## config.mk

```make
export PLATFORM = asap7
export DESIGN_NAME = message_schedule_reader
export DESIGN_NICKNAME = d
export VERILOG_FILES = /design/src/rtl/sha256_pkg.sv /design/src/rtl/schedule_word_gen.sv /design/src/rtl/message_schedule_reader.sv
export SDC_FILE = /design/constraint.sdc
export NUM_CORES = 1
export LEC_CHECK = 0
export BUFFER_PORTS_ARGS = -buffer_cell BUFx2_ASAP7_75t_R
export CORE_ASPECT_RATIO = 1.75
export CORE_MARGIN = 0.5
export CORE_UTILIZATION = 50
export CORNER = WC
export DETAILED_ROUTE_END_ITERATION = 10
export HOLD_SLACK_MARGIN = 8.0
export PLACE_DENSITY = 0.77
export SYNTH_ARGS = -nofsm -noshare
export SYNTH_HDL_FRONTEND = slang
export SYNTH_SLANG_ARGS = --single-unit
```

## constraint.sdc

```tcl
# times in ps, capacitances in fF
create_clock -name clk -period 970 [get_ports clk]
set_input_delay 242.5 -clock clk [delete_from_list [all_inputs] [get_ports clk]]
set_output_delay 242.5 -clock clk [all_outputs]
set_load 0.5 [all_outputs]
```

## src/rtl/sha256_pkg.sv

```systemverilog
// Shared SHA-256 types, schedule FSM states and sigma helpers.
// Imported by the message-schedule reader and its word generator.
package sha256_pkg;

  typedef logic [31:0]  word_t;
  typedef logic [511:0] block_t;

  typedef enum logic {
    IDLE,
    STREAM
  } sched_state_e;

  localparam int SCHED_WINDOW = 16;

  // sigma0: ROTR7 ^ ROTR18 ^ SHR3
  function automatic word_t sigma0(input word_t x);
    return {x[6:0], x[31:7]} ^ {x[17:0], x[31:18]} ^ (x >> 3);
  endfunction

  // sigma1: ROTR17 ^ ROTR19 ^ SHR10
  function automatic word_t sigma1(input word_t x);
    return {x[16:0], x[31:17]} ^ {x[18:0], x[31:19]} ^ (x >> 10);
  endfunction

endpackage

```

## src/rtl/schedule_word_gen.sv

```systemverilog
// Combinational next-word generator for the SHA-256 schedule window.
// Produces W[t+16] from W[t], W[t+1], W[t+9], W[t+14].
module schedule_word_gen
  import sha256_pkg::*;
(
  input  logic [31:0] i_w0,
  input  logic [31:0] i_w1,
  input  logic [31:0] i_w9,
  input  logic [31:0] i_w14,
  output logic [31:0] o_wnext
);

  // Sum wraps naturally modulo 2^32.
  always_comb begin
    o_wnext = sigma1(i_w14) + i_w9 + sigma0(i_w1) + i_w0;
  end

endmodule

```

## src/rtl/message_schedule_reader.sv

```systemverilog
// Streams SHA-256 schedule words W[0..NUM_ROUNDS-1] from a 16-word window.
// Optional stall counter enabled by defining SCHED_STALL_CNT_EN.
module message_schedule_reader
  import sha256_pkg::*;
#(
  parameter int NUM_ROUNDS  = 64,
  parameter int STALL_CNT_W = 16
) (
  input  logic                   clk,
  input  logic                   n_rst,
  input  logic                   load,
  output logic                   load_ready,
  input  logic [511:0]           block,
  input  logic                   abort,
  output logic                   w_valid,
  input  logic                   w_ready,
  output logic [31:0]            w_data,
  output logic [5:0]             w_index,
`ifdef SCHED_STALL_CNT_EN
  output logic [STALL_CNT_W-1:0] stall_count,
`endif
  output logic                   done
);

  localparam logic [5:0] LAST_IDX = 6'(NUM_ROUNDS - 1);

  sched_state_e r_state;
  word_t        r_win [SCHED_WINDOW];
  logic [5:0]   r_idx;
  logic         r_done;

  logic  w_stream;
  logic  w_hs;
  logic  w_last;
  logic  w_ld_rdy;
  logic  w_ld_acc;
  word_t w_next;

  schedule_word_gen u_gen (
    .i_w0    (r_win[0]),
    .i_w1    (r_win[1]),
    .i_w9    (r_win[9]),
    .i_w14   (r_win[14]),
    .o_wnext (w_next)
  );

  // Handshake and load-acceptance qualifiers; abort blocks a load.
  always_comb begin
    w_stream = (r_state == STREAM);
    w_hs     = w_stream & w_ready;
    w_last   = (r_idx == LAST_IDX);
    w_ld_rdy = ~w_stream | (w_hs & w_last);
    w_ld_acc = load & w_ld_rdy & ~abort;
  end

  // Schedule FSM: window shift, index, done pulse and reload.
  always_ff @(posedge clk) begin
    if (n_rst) begin
      r_state <= IDLE;
      r_idx   <= '0;
      r_done  <= 1'b0;
      for (int i = 0; i < SCHED_WINDOW; i++) r_win[i] <= '0;
    end else begin
      r_done <= 1'b0;
      if (abort) begin
        r_state <= IDLE;
      end else begin
        if (w_hs) begin
          if (w_last) begin
            r_done  <= 1'b1;
            r_state <= IDLE;
          end else begin
            for (int i = 0; i < SCHED_WINDOW - 1; i++)
              r_win[i] <= r_win[i+1];
            r_win[SCHED_WINDOW-1] <= w_next;
            r_idx <= r_idx + 6'd1;
          end
        end
        if (w_ld_acc) begin
          for (int i = 0; i < SCHED_WINDOW; i++)
            r_win[i] <= block[511-32*i -: 32];
          r_idx   <= '0;
          r_state <= STREAM;
        end
      end
    end
  end

  assign load_ready = w_ld_rdy;
  assign w_valid    = w_stream;
  assign w_data     = r_win[0];
  assign w_index    = r_idx;
  assign done       = r_done;

`ifdef SCHED_STALL_CNT_EN
  logic [STALL_CNT_W-1:0] r_stall;

  // Saturating count of valid cycles the round engine refused.
  always_ff @(posedge clk) begin
    if (n_rst || w_ld_acc) begin
      r_stall <= '0;
    end else if (w_stream && !w_ready && !(&r_stall)) begin
      r_stall <= r_stall + 1'b1;
    end
  end

  assign stall_count = r_stall;
`endif

endmodule

```

* Yosys cells after proc, flatten, opt, wreduce, memory -nomap -nowiden
Memories as Yosys holds them, arrays and structs flattened. Cells that the tools add are included.
Word-level totals: register bits 8, latch bits 0, memory bits (writable) 512, ROM bits 0, input bits 517, output and inout bits 41, memories kept 1
Cells by class: $add $sub $neg 4, multiply operators 0, div/mod/pow operators 0, magnitude comparators 0, equal/unequal tests 2, shift operators 0, multiplexer cells 50, bitwise logic cells 44, reduce and logical (&&, ||, !) cells 6
Memories:
- r_win | words 16, bits a word 32, read ports 16, clocked after Yosys merged registers in 0, wr ports 16, RTL line message_schedule_reader.sv:28 | word_t r_win [SCHED_WINDOW];
Operator list (count):
- $mux W32 | 32
- $add A32 B32 Y32 | 3
- $xor A32 B32 Y32 | 2
- $or A1 B1 Y1 | 33
- $xor A32 B22 Y32 | 1
- $xor A32 B29 Y32 | 1
- $mux W6 | 3
- $mux W1 | 15
- $add A6 B1 Y6 const B | 1
- $eq A6 B6 Y1 const B | 1
- $and A1 B1 Y1 | 4
- $reduce_bool A2 Y1 | 2
- $not A1 Y1 | 3
- $reduce_and A3 Y1 | 1
- $reduce_or A3 Y1 | 1
- $ne A2 B1 Y1 const B | 1
- $reduce_and A2 Y1 | 1
- $reduce_or A2 Y1 | 1

* Logic depth before layout (Yosys ltp)
depth in word-level cells 10, mapped depth 15

* Hierarchy
Synthesis repeated with hierarchy kept, for this count alone.
Unflattened totals: cell total of the unflattened synthesis 2705, area total of the unflattened synthesis 386.035 sq um
Modules (own cells, without submodules):
- message_schedule_reader | instances 1, cells each 2138, area each 314.651 sq um
- schedule_word_gen | instances 1, cells each 567, area each 71.384 sq um

* Worst setup path before layout
Ideal clock, no wire load.
path type reg-to-reg, start memory r_win[0][460] in the netlist's numbering, end memory r_win[0][511] in the netlist's numbering, setup time 10.9 ps, data arrival time 938.4 ps, required time 959.1 ps, path slack 20.7 ps, stages on the path, launching flop included 16, buffers on the path 0, cells stage by stage DFFHQNx1 > XOR2x2 > XNOR2x2 > FAx1 > INVx1 > FAx1 > FAx1 > INVx1 > MAJx2 > MAJx2 > OA21x2 > OA211x2 > OA31x2 > OA31x2 > XNOR2x1 > AO222x2
RTL lines (RTL line):
- from (decl) | message_schedule_reader.sv:28

==> results.toml <==
[grt]
grt_overflow = 0
grt_pass1_wl_mm = 15.6
grt_pass1_vias = 25500
grt_usage = 0.157
grt_max_degree = 109

[timing]
max_freq_mhz = 1050
slew_viol_final = 0
layout_setup_ws_ps = 20.8
setup-violations-final = 0
clock_skew_ps = 19.0
whs_ps = 77.3
fin_crit_sh = 0.979
rsz0062_at_grt = "no"
slew_headroom = 0.0780
tightest_slew_ps = 295
tns_ps = 0
hold_viol = 0
min_period_ps = 949

[pwr]
vdd_drop_max_v = 0.00184
leakage_nw = 4800
design_power_total_mw = 1.48
p_per_area_nw_per_um2 = 3470

[placement]
place_ws_ps = -21.8
place_area_um2 = 412
dp_hpwl_mm = 8.81
dp.cells = 3297
portBuffers = 557
gp_congestion = 0.607

[setup_path]
ff2ff_path_depth = 13
rr_startpoint = "r_win[0][478]"
end_kind = "flop"
timing.rr.end = "r_win[0][511]"
critPathLaunchType = "flop"
arrival_ps = 1094
crit_type = "reg -> reg"
cp.required_ps = 1115
cp_max_fo = 5
r2r_slack_ps = 21

[cts]
numCtsBuffers = 26
clock-sinks = 520
cts.clk_slew.worst_paths_ps = 28
cts_tree = "built"
cts_hold_buf = 0
clock_path_buffers = 3
clk_latency_ps = 151
cts_resized = 0
h-tree-depth = 1
cts_root_buffer = "BUFx8"

[yosys]
syn-instance-count = 2640
syn-num-nets = 3219
yosysUniqueCellTypes = 38
yosys.area_share.simple = 0.0882
synthXorXnorAreaFrac = 0.0780
synth_compound_area_frac = 0.281
yosys.area_share.adder = 0.0461
synthesis.area_um2 = 377
synth_top_cell_by_area = "DFFHQNx1"
synthTopCellsByArea = "DFFHQNx1, AO222x2, AOI22x1"
yosys.area.top_type_share = 0.402
ys_seq_elements = 520
ys_warn_count = 1
synth-async-reset-ratio = 0
ys.flop_type = "DFFHQNx1"
synth_comb_area_leader = "compound AO/OA/AOI/OAI gates"
yosysSeqAreaShare = 0.402
postSynthAreaPerCell_um2 = 0.143

[route]
vias = 27800
dr_wl_m4_mm = 1.42
vias_per_cell = 8.30
ant_nets = 0
dr.pass1.iters = 4
drt-initial-drc-count = 1052
dr_wl_m3_mm = 5.33
m2_length_mm = 3.43
wl_per_cell_um = 3.28
totalWireLength_mm = 11.0
route.detailed.drc = 0

[cells_and_area]
syn2layout_area_growth_pct = 12.8
finish.utilization = 0.568
layout_common_cells = "BUFx2, DFFHQNx1, INVx1, AO222x2, NAND2x1"
drive_gt1_frac = 0.412
stdcell_area_um2 = 425
final_cells = 3352
diodes = 0
layout_commonest_cell = "BUFx2"
layout.nets = 3643

[floorplan]
die_y_um = 37.3
pin_count = 558
die_x_um = 21.8
start_util = 0.504
rows = 134
dieArea_um2 = 812
coreArea_um2 = 748

[hold_path]
min_from = "r_win[0][487]"
min_path_cells = 1
holdPathEnd = "r_win[0][487]"
worstHoldPathType = "reg -> reg"

[run_status]
status = "completed"

[run]
cap_viol_max_count = 0
cell type report:
class / instances / area, µm²
fillers: 3667 / 323
multi-input cells: 1430 / 186
flip-flops and latches: 520 / 152
repair buffers: 634 / 47.2
inverters: 452 / 19.8
clock buffers: 40 / 11.1
well taps: 268 / 7.81
clock inverters: 8 / 1.52
Yosys cell counts (all sizes together), types with 80 or more instances:
library cell    n
AND3          106
AO21          154
AO221         116
AO222         226
AOI22         136
BUF           238
DFFHQN        520
INV           452
NAND2         190
OA21           80
XNOR2         121
metal layers:
metal  global-route usage  part of all wire  vias to the layer above
M7                0.00266            0.0018                        -
M6                      0           0.00036                        2
M5                 0.0694             0.071                        8
M3                  0.323              0.49                     2463
M1                      -                 -                    10100
M2                  0.325              0.31                    15000
M4                 0.0516              0.13                      341
cells by family (layout without fill, tap and decap cells):
group	Yosys count	after routing
AOI/OAI and AO/OA	773	773
DFF	520	520
adders and majority gates	98	98
and+or+nand+nor	376	376
xor gates and xnor gates	183	183
buffers and inverters	690	1134
power breakdown:
part / total [mW] / switching [mW] / internal [mW]
Sequential: 0.582 / 0.0243 / 0.556
Combinational: 0.522 / 0.254 / 0.264
Clock: 0.373 / 0.177 / 0.196
Total: 1.48 / 0.456 / 1.02
how the worst max path moves through the flow:
stage / start / end / slack, ps / cells after the start
final: r_win[0][478] / r_win[0][511] / 21 / 13
after global routing: r_win[0][51] / r_win[0][511] / 0.5 / 13
after CTS: r_win[0][51] / r_win[0][511] / 6 / 13
after detailed placement: r_win[0][460] / r_win[0][511] / -22 / 15
after global placement: r_win[0][460] / r_win[0][511] / 0.1 / 15
after floorplan: r_win[0][460] / r_win[0][511] / 21 / 15
critical path, cell delays in order, from the launching register on:
cell	delay [ps]
DFFHQNx1	112
XNOR2x2	69
XNOR2x2	50
FAx1	105
FAx1	155
OR2x2	63
MAJx2	50
MAJx2	47
MAJx2	42
OA211x2	64
OA31x2	50
OA31x2	43
XNOR2x1	30
AO222x2	63
repair_timing:
item | in CTS | in global routing
endpoints found under the setup margin | 8 | 7
setup buffers | 4 | 3
pin swaps | 2 | 6
registers in the layout, summed over array words and instances (netlist names):
signal   flops
r_win      512
w_valid      1
w_index      6
done         1
Note: power is estimated with default switching activity, not from simulation.
